The PDK used here is ASAP7 with modified .lib files: the timing, capacitance and power values were changed, while the .lef, .gds and wire RC files are unchanged. All results below are for the modified .lib, and differ from what the original PDK gives.

===== src/rtl/universal_shift_reg.sv =====
// WIDTH-bit universal shift register: hold, shift right/left, parallel load, saturating shift counter.
// Optional USR_ROTATE_EN macro adds a rot input that makes shifts rotate instead of taking serial input.
module universal_shift_reg #(
   parameter int unsigned             WIDTH     = 8,
   parameter logic [WIDTH-1:0]        RESET_VAL = {WIDTH{1'b0}},
   parameter int unsigned             CNT_W     = $clog2(WIDTH + 1)
) (
   input  logic             clk,
   input  logic             rst,
   input  logic             en,
   input  logic [1:0]       mode,
   input  logic [WIDTH-1:0] d,
   input  logic             sin_r,
   input  logic             sin_l,
`ifdef USR_ROTATE_EN
   input  logic             rot,
`endif
   output logic [WIDTH-1:0] q,
   output logic             sout_r,
   output logic             sout_l,
   output logic [CNT_W-1:0] shift_cnt,
   output logic             done
);

   localparam logic [1:0]       MODE_HOLD  = 2'b00;
   localparam logic [1:0]       MODE_RIGHT = 2'b01;
   localparam logic [1:0]       MODE_LEFT  = 2'b10;
   localparam logic [1:0]       MODE_LOAD  = 2'b11;
   localparam logic [CNT_W-1:0] CNT_MAX    = CNT_W'(WIDTH);

   logic [WIDTH-1:0] q_next;
   logic [CNT_W-1:0] cnt_next;
   logic [CNT_W-1:0] cnt_inc;
   logic             fill_r;
   logic             fill_l;

   // Bits entering each end: serial inputs, or the wrap-around bit when rotating
`ifdef USR_ROTATE_EN
   assign fill_r = rot ? q[0]       : sin_r;
   assign fill_l = rot ? q[WIDTH-1] : sin_l;
`else
   assign fill_r = sin_r;
   assign fill_l = sin_l;
`endif

   assign cnt_inc = (shift_cnt == CNT_MAX) ? CNT_MAX : shift_cnt + CNT_W'(1);

   always_comb begin
      q_next   = q;
      cnt_next = shift_cnt;
      if (en) begin
         case (mode)
            MODE_HOLD: begin
               q_next   = q;
               cnt_next = shift_cnt;
            end
            MODE_RIGHT: begin
               q_next   = {fill_r, q[WIDTH-1:1]};
               cnt_next = cnt_inc;
            end
            MODE_LEFT: begin
               q_next   = {q[WIDTH-2:0], fill_l};
               cnt_next = cnt_inc;
            end
            MODE_LOAD: begin
               q_next   = d;
               cnt_next = '0;
            end
            default: begin
               q_next   = q;
               cnt_next = shift_cnt;
            end
         endcase
      end
   end

   always_ff @(posedge clk) begin
      if (rst) begin
         q         <= RESET_VAL;
         shift_cnt <= '0;
      end else begin
         q         <= q_next;
         shift_cnt <= cnt_next;
      end
   end

   assign sout_r = q[0];
   assign sout_l = q[WIDTH-1];
   assign done   = (shift_cnt == CNT_MAX);

endmodule

===== config.mk =====
export PLATFORM = asap7
export DESIGN_NAME = universal_shift_reg
export DESIGN_NICKNAME = d
export VERILOG_FILES = /design/src/rtl/universal_shift_reg.sv
export SDC_FILE = /design/constraint.sdc
export NUM_CORES = 1
export LEC_CHECK = 0
export BUFFER_PORTS_ARGS = -buffer_cell BUFx2_ASAP7_75t_R
export CAP_MARGIN = 20
export CORE_MARGIN = 0.75
export CORE_UTILIZATION = 45
export CORNER = WC
export DETAILED_ROUTE_END_ITERATION = 12
export GPL_TIMING_DRIVEN = 0
export PLACE_DENSITY = 0.75
export REMOVE_ABC_BUFFERS = 1
export SETUP_SLACK_MARGIN = 20.0
export SYNTH_ARGS = -nofsm -noshare
export SYNTH_HDL_FRONTEND = slang
export SYNTH_SLANG_ARGS = --single-unit
export WC_NLDM_LIB_FILES = /design/modified/asap7sc7p5t_AO_RVT_SS_nldm_211120.lib /design/modified/asap7sc7p5t_INVBUF_RVT_SS_nldm_220122.lib /design/modified/asap7sc7p5t_OA_RVT_SS_nldm_211120.lib /design/modified/asap7sc7p5t_SIMPLE_RVT_SS_nldm_211120.lib /design/modified/asap7sc7p5t_SEQ_RVT_SS_nldm_220123.lib

===== constraint.sdc =====
# times in ps, capacitances in fF
create_clock -name clk -period 360 [get_ports clk]
set_input_delay 72 -clock clk [delete_from_list [all_inputs] [get_ports clk]]
set_output_delay 72 -clock clk [all_outputs]
set_load 1 [all_outputs]

===== asap7_excerpts/config.mk =====
# Some lines of asap7/config.mk
# The design's config.mk overrides what is set with ?=.
export DONT_USE_CELLS          = *x1p*_ASAP7* *xp*_ASAP7*
export DONT_USE_CELLS          += SDF* ICG*
export IO_PLACER_H             ?= M4
export IO_PLACER_V             ?= M5
export MIN_ROUTING_LAYER       ?= M2
export MIN_CLK_ROUTING_LAYER   ?= M4
export MAX_ROUTING_LAYER       ?= M7

===== asap7_excerpts/tech.lef =====
# Some lines of asap7/lef/asap7_tech_1x_201209.lef
LAYER M1
  TYPE ROUTING ;
  DIRECTION VERTICAL ;
  PITCH 0.036 ;
  WIDTH 0.018 ;
END M1
LAYER M2
  TYPE ROUTING ;
  DIRECTION HORIZONTAL ;
  WIDTH 0.018 ;
  PITCH 0.045 0.036 ;
END M2
LAYER M3
  TYPE ROUTING ;
  DIRECTION VERTICAL ;
  PITCH 0.036 ;
  WIDTH 0.018 ;
END M3
LAYER M4
  TYPE ROUTING ;
  DIRECTION HORIZONTAL ;
  PITCH 0.048 ;
  WIDTH 0.024 ;
END M4
LAYER M5
  TYPE ROUTING ;
  DIRECTION VERTICAL ;
  PITCH 0.048 ;
  WIDTH 0.024 ;
END M5
LAYER M6
  TYPE ROUTING ;
  DIRECTION HORIZONTAL ;
  PITCH 0.064 ;
  WIDTH 0.032 ;
END M6
LAYER M7
  TYPE ROUTING ;
  DIRECTION VERTICAL ;
  PITCH 0.064 ;
  WIDTH 0.032 ;
  TYPE ROUTING ;
  DIRECTION VERTICAL ;
END M7
# Some lines of asap7/lef/asap7sc7p5t_28_R_1x_220121a.lef
SITE asap7sc7p5t
  CLASS CORE ;
  SIZE 0.054 BY 0.270 ;
END asap7sc7p5t

===== asap7_excerpts/setRC.tcl =====
# Some lines of asap7/setRC.tcl
# kohm/um and fF/um, for estimates until the routed wires are extracted.
set_layer_rc -layer M2 -resistance 4.62311E-02 -capacitance 1.84542E-01
set_layer_rc -layer M3 -resistance 3.63251E-02 -capacitance 1.53955E-01
set_layer_rc -layer M4 -resistance 2.03083E-02 -capacitance 1.89434E-01
set_layer_rc -layer M5 -resistance 1.93005E-02 -capacitance 1.71593E-01
set_layer_rc -layer M6 -resistance 1.18619E-02 -capacitance 1.76146E-01
set_layer_rc -layer M7 -resistance 1.25311E-02 -capacitance 1.47030E-01
set_wire_rc -signal -resistance 3.23151E-02 -capacitance 1.73323E-01
set_wire_rc -clock -resistance 5.13971E-02 -capacitance 1.44549E-01

===== asap7_excerpts/modified/cells.lib =====
/* modified .lib (not the original values) */
/* Excerpt of the modified library that the flow read. It holds, for a selection of cell families,
   the type with the most total area after synthesis. It also covers part of the worst setup path
   after layout. Delay tables are given for some arcs of that path, cut to the rows and columns near
   its slews and loads. The other tables are samples, cut to their first index points. Units and
   nominal conditions, the same in each file, are given once. Everything else is left out. */
/* /design/modified/asap7sc7p5t_AO_RVT_SS_nldm_211120.lib (modified) */
library (asap7sc7p5t_AO_RVT_SS_nldm_211120) {
  delay_model : table_lookup;
  capacitive_load_unit (1,ff);
  leakage_power_unit : "1pW";
  time_unit : "1ps";
  voltage_unit : "1V";
  nom_voltage : 0.63;
  lu_table_template (delay_template_7x7_x1) {
    variable_1 : input_net_transition;
    variable_2 : total_output_net_capacitance;
  }
  power_lut_template (power_template_7x7_x1) {
    variable_1 : input_transition_time;
    variable_2 : total_output_net_capacitance;
  }
  cell (AOI221x1_ASAP7_75t_R) {
    area : 0.20412;
    leakage_power () {
      value : 906.081;
    }
    pin (Y) {
      direction : output;
      function : "(!A1 * !B1 * !C) + (!A1 * !B2 * !C) + (!A2 * !B1 * !C) + (!A2 * !B2 * !C)";
      timing () {
        related_pin : "A1";
        timing_sense : negative_unate;
        timing_type : combinational;
        cell_rise (delay_template_7x7_x1) {
          index_1 ("5, 10, 20");
          index_2 ("0.72, 1.44");
          values ( \
            "27.0817, 36.0659", \
            "28.9277, 37.9554", \
            "31.8588, 40.9527" \
          );
        }
      }
      internal_power () {
        related_pin : "C";
        when : "(!A1 * !A2 * !B1 * !B2)";
        rise_power (power_template_7x7_x1) {
          index_1 ("5, 10, 20");
          index_2 ("0.72, 1.44, 2.88");
          values ( \
            "0.247941, 0.250614, 0.252438", \
            "0.246122, 0.24706, 0.248425", \
            "0.240239, 0.244439, 0.2436" \
          );
        }
      }
    }
    pin (A1) {
      direction : input;
      capacitance : 0.533574;
    }
    pin (A2) {
      direction : input;
      capacitance : 0.504223;
    }
    pin (B1) {
      direction : input;
      capacitance : 0.534387;
    }
    pin (B2) {
      direction : input;
      capacitance : 0.508451;
    }
    pin (C) {
      direction : input;
      capacitance : 0.530804;
    }
  }
}
/* /design/modified/asap7sc7p5t_INVBUF_RVT_SS_nldm_220122.lib (modified) */
library (asap7sc7p5t_INVBUF_RVT_SS_nldm_211120) {
  lu_table_template (delay_template_7x7_x1) {
    variable_1 : input_net_transition;
    variable_2 : total_output_net_capacitance;
  }
  cell (BUFx12f_ASAP7_75t_R) {
    area : 0.26244;
    leakage_power () {
      value : 7128.7;
    }
    pin (Y) {
      direction : output;
      function : "A";
    }
    pin (A) {
      direction : input;
      capacitance : 1.82766;
    }
  }
  cell (BUFx3_ASAP7_75t_R) {
    area : 0.08748;
    pin (Y) {
      direction : output;
      function : "A";
      timing () {
        related_pin : "A";
        timing_sense : positive_unate;
        timing_type : combinational;
        cell_rise (delay_template_7x7_x1) {
          index_1 ("20, 40, 80, 160");
          index_2 ("1.44, 2.88, 5.76");
          values ( \
            "27.1431, 30.8771, 37.5719", \
            "33.8486, 37.6256, 44.2903", \
            "43.5504, 47.4832, 54.324", \
            "57.0291, 61.3566, 68.4197" \
          );
        }
      }
    }
    pin (A) {
      direction : input;
      capacitance : 0.493674;
    }
  }
  cell (INVx1_ASAP7_75t_R) {
    area : 0.04374;
    leakage_power () {
      value : 601.084;
    }
    pin (Y) {
      direction : output;
      function : "!A";
    }
    pin (A) {
      direction : input;
      capacitance : 0.405136;
    }
  }
  cell (INVx5_ASAP7_75t_R) {
    area : 0.10206;
    pin (Y) {
      direction : output;
      function : "!A";
      timing () {
        related_pin : "A";
        timing_sense : negative_unate;
        timing_type : combinational;
        cell_rise (delay_template_7x7_x1) {
          index_1 ("20, 40, 80, 160");
          index_2 ("2.88, 5.76");
          values ( \
            "21.5339, 28.3613", \
            "28.4816, 38.0517", \
            "37.2312, 50.4112", \
            "48.3958, 66.9117" \
          );
        }
      }
    }
    pin (A) {
      direction : input;
      capacitance : 1.88845;
    }
  }
}
/* /design/modified/asap7sc7p5t_OA_RVT_SS_nldm_211120.lib (modified) */
library (asap7sc7p5t_OA_RVT_SS_nldm_211120) {
  lu_table_template (delay_template_7x7_x1) {
    variable_1 : input_net_transition;
    variable_2 : total_output_net_capacitance;
  }
  power_lut_template (power_template_7x7_x1) {
    variable_1 : input_transition_time;
    variable_2 : total_output_net_capacitance;
  }
  cell (OA211x2_ASAP7_75t_R) {
    area : 0.11664;
    leakage_power () {
      value : 1728.43;
    }
    pin (Y) {
      direction : output;
      function : "(A1 * B * C) + (A2 * B * C)";
      timing () {
        related_pin : "A1";
        timing_sense : positive_unate;
        timing_type : combinational;
        cell_rise (delay_template_7x7_x1) {
          index_1 ("5, 10, 20");
          index_2 ("1.44, 2.88, 5.76");
          values ( \
            "41.9956, 49.2378, 61.3607", \
            "43.5358, 50.7602, 62.8977", \
            "46.8228, 54.0683, 66.1846" \
          );
        }
      }
      internal_power () {
        related_pin : "C";
        when : "(!A1 * A2 * B)";
        rise_power (power_template_7x7_x1) {
          index_1 ("5, 10");
          index_2 ("1.44, 2.88, 5.76");
          values ( \
            "0.164393, 0.168701, 0.174826", \
            "0.16362, 0.16794, 0.174122" \
          );
        }
      }
    }
    pin (A1) {
      direction : input;
      capacitance : 0.303187;
    }
    pin (A2) {
      direction : input;
      capacitance : 0.32254;
    }
    pin (B) {
      direction : input;
      capacitance : 0.244511;
    }
    pin (C) {
      direction : input;
      capacitance : 0.251355;
    }
  }
}
/* /design/modified/asap7sc7p5t_SIMPLE_RVT_SS_nldm_211120.lib (modified) */
library (asap7sc7p5t_SIMPLE_RVT_SS_nldm_211120) {
  lu_table_template (delay_template_7x7_x1) {
    variable_1 : input_net_transition;
    variable_2 : total_output_net_capacitance;
  }
  cell (AND3x2_ASAP7_75t_R) {
    area : 0.10206;
    leakage_power () {
      value : 1178.69;
    }
    pin (Y) {
      direction : output;
      function : "(A * B * C)";
    }
    pin (A) {
      direction : input;
      capacitance : 0.493261;
    }
    pin (B) {
      direction : input;
      capacitance : 0.458534;
    }
    pin (C) {
      direction : input;
      capacitance : 0.488;
    }
  }
  cell (AND4x1_ASAP7_75t_R) {
    area : 0.10206;
    pin (Y) {
      direction : output;
      function : "(A * B * C * D)";
      timing () {
        related_pin : "D";
        timing_sense : positive_unate;
        timing_type : combinational;
        cell_rise (delay_template_7x7_x1) {
          index_1 ("10, 20, 40");
          index_2 ("0.72, 1.44, 2.88");
          values ( \
            "75.2484, 86.2356, 104.841", \
            "78.4635, 89.4796, 108.043", \
            "84.1466, 95.1047, 113.612" \
          );
        }
      }
    }
    pin (A) {
      direction : input;
      capacitance : 0.497755;
    }
    pin (B) {
      direction : input;
      capacitance : 0.459847;
    }
    pin (C) {
      direction : input;
      capacitance : 0.456578;
    }
    pin (D) {
      direction : input;
      capacitance : 0.473833;
    }
  }
  cell (NAND2x1_ASAP7_75t_R) {
    area : 0.08748;
    leakage_power () {
      value : 785.323;
    }
    pin (Y) {
      direction : output;
      function : "(!A) + (!B)";
      timing () {
        related_pin : "A";
        timing_sense : negative_unate;
        timing_type : combinational;
        cell_rise (delay_template_7x7_x1) {
          index_1 ("5, 10, 20");
          index_2 ("0.72, 1.44");
          values ( \
            "18.7193, 24.6549", \
            "20.7755, 26.7621", \
            "25.1995, 31.1498" \
          );
        }
      }
    }
    pin (A) {
      direction : input;
      capacitance : 0.841658;
    }
    pin (B) {
      direction : input;
      capacitance : 0.841244;
    }
  }
  cell (NOR2x1_ASAP7_75t_R) {
    area : 0.08748;
    leakage_power () {
      value : 838.569;
    }
    pin (Y) {
      direction : output;
      function : "(!A * !B)";
      timing () {
        related_pin : "A";
        timing_sense : negative_unate;
        timing_type : combinational;
        cell_rise (delay_template_7x7_x1) {
          index_1 ("5, 10, 20");
          index_2 ("0.72, 1.44");
          values ( \
            "21.4748, 28.636", \
            "23.9883, 31.2026", \
            "28.3394, 35.6076" \
          );
        }
      }
    }
    pin (A) {
      direction : input;
      capacitance : 0.893195;
    }
    pin (B) {
      direction : input;
      capacitance : 0.907871;
    }
  }
  cell (OR2x6_ASAP7_75t_R) {
    area : 0.17496;
    leakage_power () {
      value : 4026.49;
    }
    pin (Y) {
      direction : output;
      function : "(A) + (B)";
      timing () {
        related_pin : "A";
        timing_sense : positive_unate;
        timing_type : combinational;
        cell_rise (delay_template_7x7_x1) {
          index_1 ("5, 10, 20");
          index_2 ("2.88, 5.76");
          values ( \
            "26.4042, 30.3861", \
            "27.9823, 32.0729", \
            "31.6916, 35.7633" \
          );
        }
      }
    }
    pin (A) {
      direction : input;
      capacitance : 0.712025;
    }
    pin (B) {
      direction : input;
      capacitance : 0.701294;
    }
  }
  cell (XNOR2x1_ASAP7_75t_R) {
    area : 0.17496;
    leakage_power () {
      value : 1661.82;
    }
    pin (Y) {
      direction : output;
      function : "(A * B) + (!A * !B)";
      timing () {
        related_pin : "A";
        timing_sense : positive_unate;
        timing_type : combinational;
        when : "B";
        cell_rise (delay_template_7x7_x1) {
          index_1 ("5, 10");
          index_2 ("0.72, 1.44, 2.88");
          values ( \
            "40.3064, 45.163, 53.1233", \
            "42.3553, 47.0991, 55.3509" \
          );
        }
      }
    }
    pin (A) {
      direction : input;
      capacitance : 1.14234;
    }
    pin (B) {
      direction : input;
      capacitance : 1.14957;
    }
  }
}
/* /design/modified/asap7sc7p5t_SEQ_RVT_SS_nldm_220123.lib (modified) */
library (asap7sc7p5t_SEQ_RVT_SS_nldm_220123) {
  lu_table_template (delay_template_7x7) {
    variable_1 : input_net_transition;
    variable_2 : total_output_net_capacitance;
  }
  power_lut_template (passive_power_template_7x1) {
    variable_1 : input_transition_time;
  }
  cell (DFFHQNx1_ASAP7_75t_R) {
    area : 0.2916;
    leakage_power () {
      value : 2864.9;
    }
    pin (QN) {
      direction : output;
      function : "IQN";
      timing () {
        related_pin : "CLK";
        timing_sense : non_unate;
        timing_type : rising_edge;
        cell_fall (delay_template_7x7) {
          index_1 ("20, 40");
          index_2 ("1.44, 2.88");
          values ( \
            "120.711, 139.81", \
            "130.679, 149.783" \
          );
        }
      }
    }
    pin (CLK) {
      direction : input;
      capacitance : 0.339445;
      internal_power () {
        when : "(!D * !QN)";
        fall_power (passive_power_template_7x1) {
          index_1 ("5, 10");
          values ( \
            "0.600232, 0.597435" \
          );
        }
      }
    }
    pin (D) {
      direction : input;
      capacitance : 0.398792;
    }
    ff (IQN,IQNN) {
      clocked_on : "CLK";
      next_state : "!D";
    }
  }
}

# results with the modified .lib
## After elaboration in Yosys (flattened, before gate mapping)

Cells that the tools add are included.

- Bitwise logic cells: 1
- Equality and inequality tests: 4
- $add $sub $neg: 1
- Muxes and demuxes: 3
- Reduce and logical (&&, ||, !) cells: 3

Operators by type and width:

| kind | number |
|---|---|
| $pmux W8 S3 | 1 |
| $pmux W4 S2 | 1 |
| $add A4 B1 Y4 const B | 1 |
| $eq A2 B2 Y1 const B | 2 |
| $eq A4 B4 Y1 const B | 1 |
| $mux W4 | 1 |
| $eq A2 B1 Y1 const B | 1 |
| $logic_not A2 Y1 | 1 |
| $reduce_and A2 Y1 | 1 |
| $reduce_or A2 Y1 | 1 |
| $not A1 Y1 | 1 |

- Bits in registers: 12
- Output and inout bits: 15

## Longest topological paths before layout

- Depth in word-level cells: 3
- Depth in mapped cells: 6
- Mapped depth without buffers: 4

## Least setup slack after synthesis

No wires, ideal clock.

- Path kind: flip-flop to flip-flop
- Start: register shift_cnt[3]
- End: register shift_cnt[0]
- Arrival time: 320.4 ps
- Clock period less this slack: 364.0 ps
- Stages on the path, launching flop included: 6
- Setup slack: -4.0 ps
- Cell sequence: DFFHQNx1 > INVx5 > AND4x1 > BUFx3 > OR4x1 > AOI21x1

- Longest elaborated chain between the ends: 3

Ends and longest elaborated chain:

| element | line | RTL |
|---|---|---|
| from (decl) | 21 | `output logic [CNT_W-1:0] shift_cnt,` |
| from (signal assigned) | 83 | `shift_cnt <= cnt_next;` |
| $eq A4 B4 Y1 | -- |  |
| net done | 22 | `output logic done` |
| $mux W4 | 46 | `assign cnt_inc = (shift_cnt == CNT_MAX) ? CNT_MAX : shift_cnt + CNT_W'(1);` |
| $pmux W4 S2 | 52 | `case (mode)` |

The timed path passes the listed nets, and every way through them passes these cells.
A chain may end at the register's enable or synchronous reset.

## Final worst setup path

- Start: register shift_cnt[3]
- End: output port done

- Longest elaborated chain between the ends: 1

Ends and longest elaborated chain:

| element | line | RTL |
|---|---|---|
| $eq A4 B4 Y1 | 89 | `assign done = (shift_cnt == CNT_MAX);` |
| to (decl) | 22 |  |

Every way passes these cells.

## The excerpt's cells in the synthesized netlist

Cells by type:

| library cell | number | area (µm²) |
|---|---|---|
| DFFHQNx1 | 12 | 3.499 |
| AOI221x1 | 8 | 1.633 |
| OA211x2 | 9 | 1.050 |
| NAND2x1 | 10 | 0.875 |
| BUFx12f | 3 | 0.787 |
| INVx1 | 15 | 0.656 |
| OR2x6 | 1 | 0.175 |
| XNOR2x1 | 1 | 0.175 |
| AND3x2 | 1 | 0.102 |
| AND4x1 | 1 | 0.102 |
| INVx5 | 1 | 0.102 |
| BUFx3 | 1 | 0.087 |
| NOR2x1 | 1 | 0.087 |
| other types (12) | 28 | 2.654 |
| all cells | 92 | 11.985 |

## Worst setup path after layout, arc by arc

Loads are pin plus wire capacitance. Wire resistance can move a delay away from a plain table lookup.

- Path kind: flip-flop to output port
- Clock arrival at the launching flip-flop: 56.0 ps

Arcs:

| library cell | arc | edge in and out | wire delay to the input (ps) | input slew (ps) | load capacitance (fF) | arc delay (ps) | arrival at the output (ps) |
|---|---|---|---|---|---|---|---|
| DFFHQNx1 | CLK -> QN | rise -> fall | 0.0 | 30.0 | 2.61 | 141.1 | 197.1 |
| INVx5 | A -> Y | fall -> rise | 0.2 | 76.9 | 1.06 | 28.4 | 225.7 |
| AND4x1 | D -> Y | rise -> rise | 0.1 | 35.3 | 1.22 | 90.4 | 316.2 |
| BUFx3 | A -> Y | rise -> rise | 0.1 | 52.0 | 1.16 | 36.0 | 352.2 |

- Arrival time: 352.4 ps
- Data required time: 288.0 ps
- Setup slack: -64.4 ps

# results with the modified .lib
==> flow_metrics.env <==
export IMPL_status="complete, but fails checks"
export IMPL_violations="negative setup slack"
export IMPL_synth_top_cell_by_area="DFFHQNx1"
export IMPL_place_congestion=0.469
export IMPL_dpl_hpwl_microns=156
export IMPL_startpoint_type="flip-flop"
export IMPL_synth_ff_type="DFFHQNx1"
export IMPL_setup_violations=1
export IMPL_rsz0062_at_grt="yes"
export IMPL_holdCritStartpoint="rst"
export IMPL_netlist_area_sq_um=12.0
export IMPL_core_area_sq_um=24.9
export IMPL_ys_types=25
export IMPL_synth_common_cells="INVx1, DFFHQNx1, NAND2x1"
export IMPL_cts_tree="done"
export IMPL_finalWorstSetupSlack_ps=-64.4
export IMPL_first_pass_iters=2
export IMPL_layout_worst_path_cycle_share=1.18
export IMPL_netlist_area_leader_share=0.292
export IMPL_port_buffers=29
export IMPL_grt_pass1_wl_microns=344
export IMPL_ys_ff_latch=12
export IMPL_grt_pass1_vias=923
export IMPL_powerDensity_nw_per_um2=6090
export IMPL_drc=0
export IMPL_io_pins=30
export IMPL_path_class="reg2out"
export IMPL_cts_max_path_buffers=2
export IMPL_track_usage=0.0617
export IMPL_via_per_inst=5.66
export IMPL_dieArea_sq_um=44.4
export IMPL_cts_sinks=12
export IMPL_htreeDepth=1
export IMPL_wl_m2_microns=82
export IMPL_ir_drop_mv=3.03
export IMPL_fmax_mhz=2360
export IMPL_wl_m4_microns=16
export IMPL_hold_viol_final=0
export IMPL_worstReg2RegStart="shift_cnt[2]"
export IMPL_async_flop_share=0
export IMPL_row_count=18
export IMPL_worstPathMaxFanout=2
export IMPL_grt_max_degree=21
export IMPL_rrSetupSlack_ps=5
export IMPL_die_height_microns=6.66
export IMPL_insertion_delay_ps=57
export IMPL_vias=917
export IMPL_wl_per_cell_microns=1.31
export IMPL_worstRegToRegCells=5
export IMPL_postSynthCellCount=92
export IMPL_cts_clk_slew_worst_paths_ps=30
export IMPL_final_nets=142
export IMPL_drtIter0Drc=32
export IMPL_tightest_slew_ps=113
export IMPL_dpl_worst_slack_ps=-58.5
export IMPL_regToRegEndpoint="shift_cnt[3]"
export IMPL_min_path_type="in2reg"
export IMPL_drv_slew=0
export IMPL_cts_root_buffer="BUFx2"
export IMPL_p_leak_uw=0.134
export IMPL_synth_most_common_cell="INVx1"
export IMPL_wirelength_microns=212
export IMPL_die_width_microns=6.66
export IMPL_total_power_uw=93.3
export IMPL_slew_limit_headroom=0.648
export IMPL_fill_cells=147
export IMPL_whs_ps=40.1
export IMPL_cts_buffers=3
export IMPL_crit_required_ps=288
export IMPL_endpoint_kind="output pin"
export IMPL_hold_depth=2
export IMPL_m3_length_microns=104
export IMPL_start_util=0.481
export IMPL_antenna_left=0
export IMPL_layout_drive_gt1_share=0.500
export IMPL_synth_area_top_cells="DFFHQNx1, AOI221x1, OA211x2"
export IMPL_worstPathArrival_ps=352
export IMPL_area_delta_synth_final_pct=27.9
export IMPL_overflow=0
export IMPL_n_antenna_cell=0
export IMPL_yosysSeqAreaShare=0.292
export IMPL_fin_skew_ps=3.51
export IMPL_fin_crit_ps=424
export IMPL_syn_area_per_cell_sq_um=0.130
export IMPL_yosys_warnings=1
export IMPL_drv_cap=0
export IMPL_worst_hold_path_endpoint="shift_cnt[0]"
[critical path, stage by stage, from the launching register on]
cell and delay (ps):
DFFHQNx1 141, INVx5 28, AND4x1 90, BUFx3 36
[worst max-delay path by stage]
stage / start / end / slack (ps) / cells after the start
after floorplan: shift_cnt[3] / shift_cnt[0] / 14 / 4
after global placement: mode[0] / shift_cnt[3] / -54 / 5
after detailed placement: mode[0] / shift_cnt[3] / -59 / 5
after CTS: shift_cnt[3] / done / -62 / 3
after global routing: shift_cnt[3] / done / -78 / 3
final: shift_cnt[3] / done / -64 / 3
[sequential cells by signal (all words and copies together), names as in the netlist]
register   cells
shift_cnt      4
q              8
[kinds of logic (layout without fill, tap and decap cells)]
family | count (synthesis) | after routing | synth area share
AOI/OAI and AO/OA | 33 | 33 | 0.360
buffers and inverters | 27 | 61 | 0.184
DFF | 12 | 12 | 0.292
and+or+nand+nor | 19 | 19 | 0.150
xor gates and xnor gates | 1 | 1 | 0.0146
[routing by layer]
metal | GRT usage | part of all wire | vias to the layer above
M1 | - | - | 380
M3 | 0.126 | 0.49 | 46
M6 | 0 | 0 | 0
M5 | 0.0243 | 0.042 | 0
M7 | 0 | 0 | -
M2 | 0.122 | 0.39 | 475
M4 | 0.0294 | 0.075 | 16
[repair_timing]
item / 4_1_cts / 5_1_grt
setup buffers: 3 / 8
endpoints found under the setup margin: 6 / 17
gates cloned: 0 / 0
gates resized for setup: 6 / 5
pin swaps: 2 / 0
endpoints found under the hold margin: 0 / 0
hold buffers: 0 / 0
[where the power goes]
part	switching, uW	internal [uW]
clock	8.70	15.6
combinational	8.05	15.1
sequential	1.22	44.6
[cell usage in the layout, fill, tap and decap left out]
| cell type | netlist | layout |
|---|---|---|
| BUFx2 | 5 | 26 |
| BUFx3 | 1 | 16 |
| INVx1 | 15 | 13 |
| DFFHQNx1 | 12 | 12 |
| NAND2x1 | 10 | 10 |
| OA211x2 | 9 | 9 |
| AO21x1 | 9 | 9 |
| AOI221x1 | 8 | 8 |
| OAI21x1 | 3 | 3 |
| INVx2 | 1 | 2 |
| OR3x1 | 2 | 2 |
| OA21x2 | 2 | 2 |
| INVx4 | 0 | 1 |
| INVx5 | 1 | 1 |
| AND4x1 | 1 | 1 |
| NOR2x1 | 1 | 1 |
| OR2x2 | 1 | 1 |
| OR2x6 | 1 | 1 |
| AND2x2 | 1 | 1 |
| AND3x2 | 1 | 1 |
| AOI211x1 | 1 | 1 |
| XNOR2x1 | 1 | 1 |
| OR4x1 | 1 | 1 |
| AOI21x1 | 1 | 1 |
| BUFx8 | 0 | 1 |
| BUFx6f | 1 | 1 |
[final cells by class]
| type | count | area [sq um] | area share |
|---|---|---|---|
| clock buffer | 4 | 0.394 | 0.0257 |
| inverter | 17 | 0.875 | 0.0571 |
| multi-input combinational | 53 | 6.28 | 0.410 |
| sequential | 12 | 3.50 | 0.228 |
| tap | 36 | 1.05 | 0.0685 |
| timing repair buffer | 40 | 3.22 | 0.210 |
[through the flow]
| step | cells | utilization | TNS (ps) | instance area [sq um] |
|---|---|---|---|---|
| floorplan | 82 | - | 0 | 10.6 |
| detailed placement | 147 | 0.552 | -122 | 13.8 |
| global route | 162 | 0.615 | -80.2 | 15.3 |
| global placement | 147 | 0.552 | -109 | 13.8 |
| CTS | 154 | 0.582 | -61.8 | 14.5 |
| finish | 162 | 0.615 | -64.4 | 15.3 |
No activity file was read; power rests on OpenSTA's default activity.
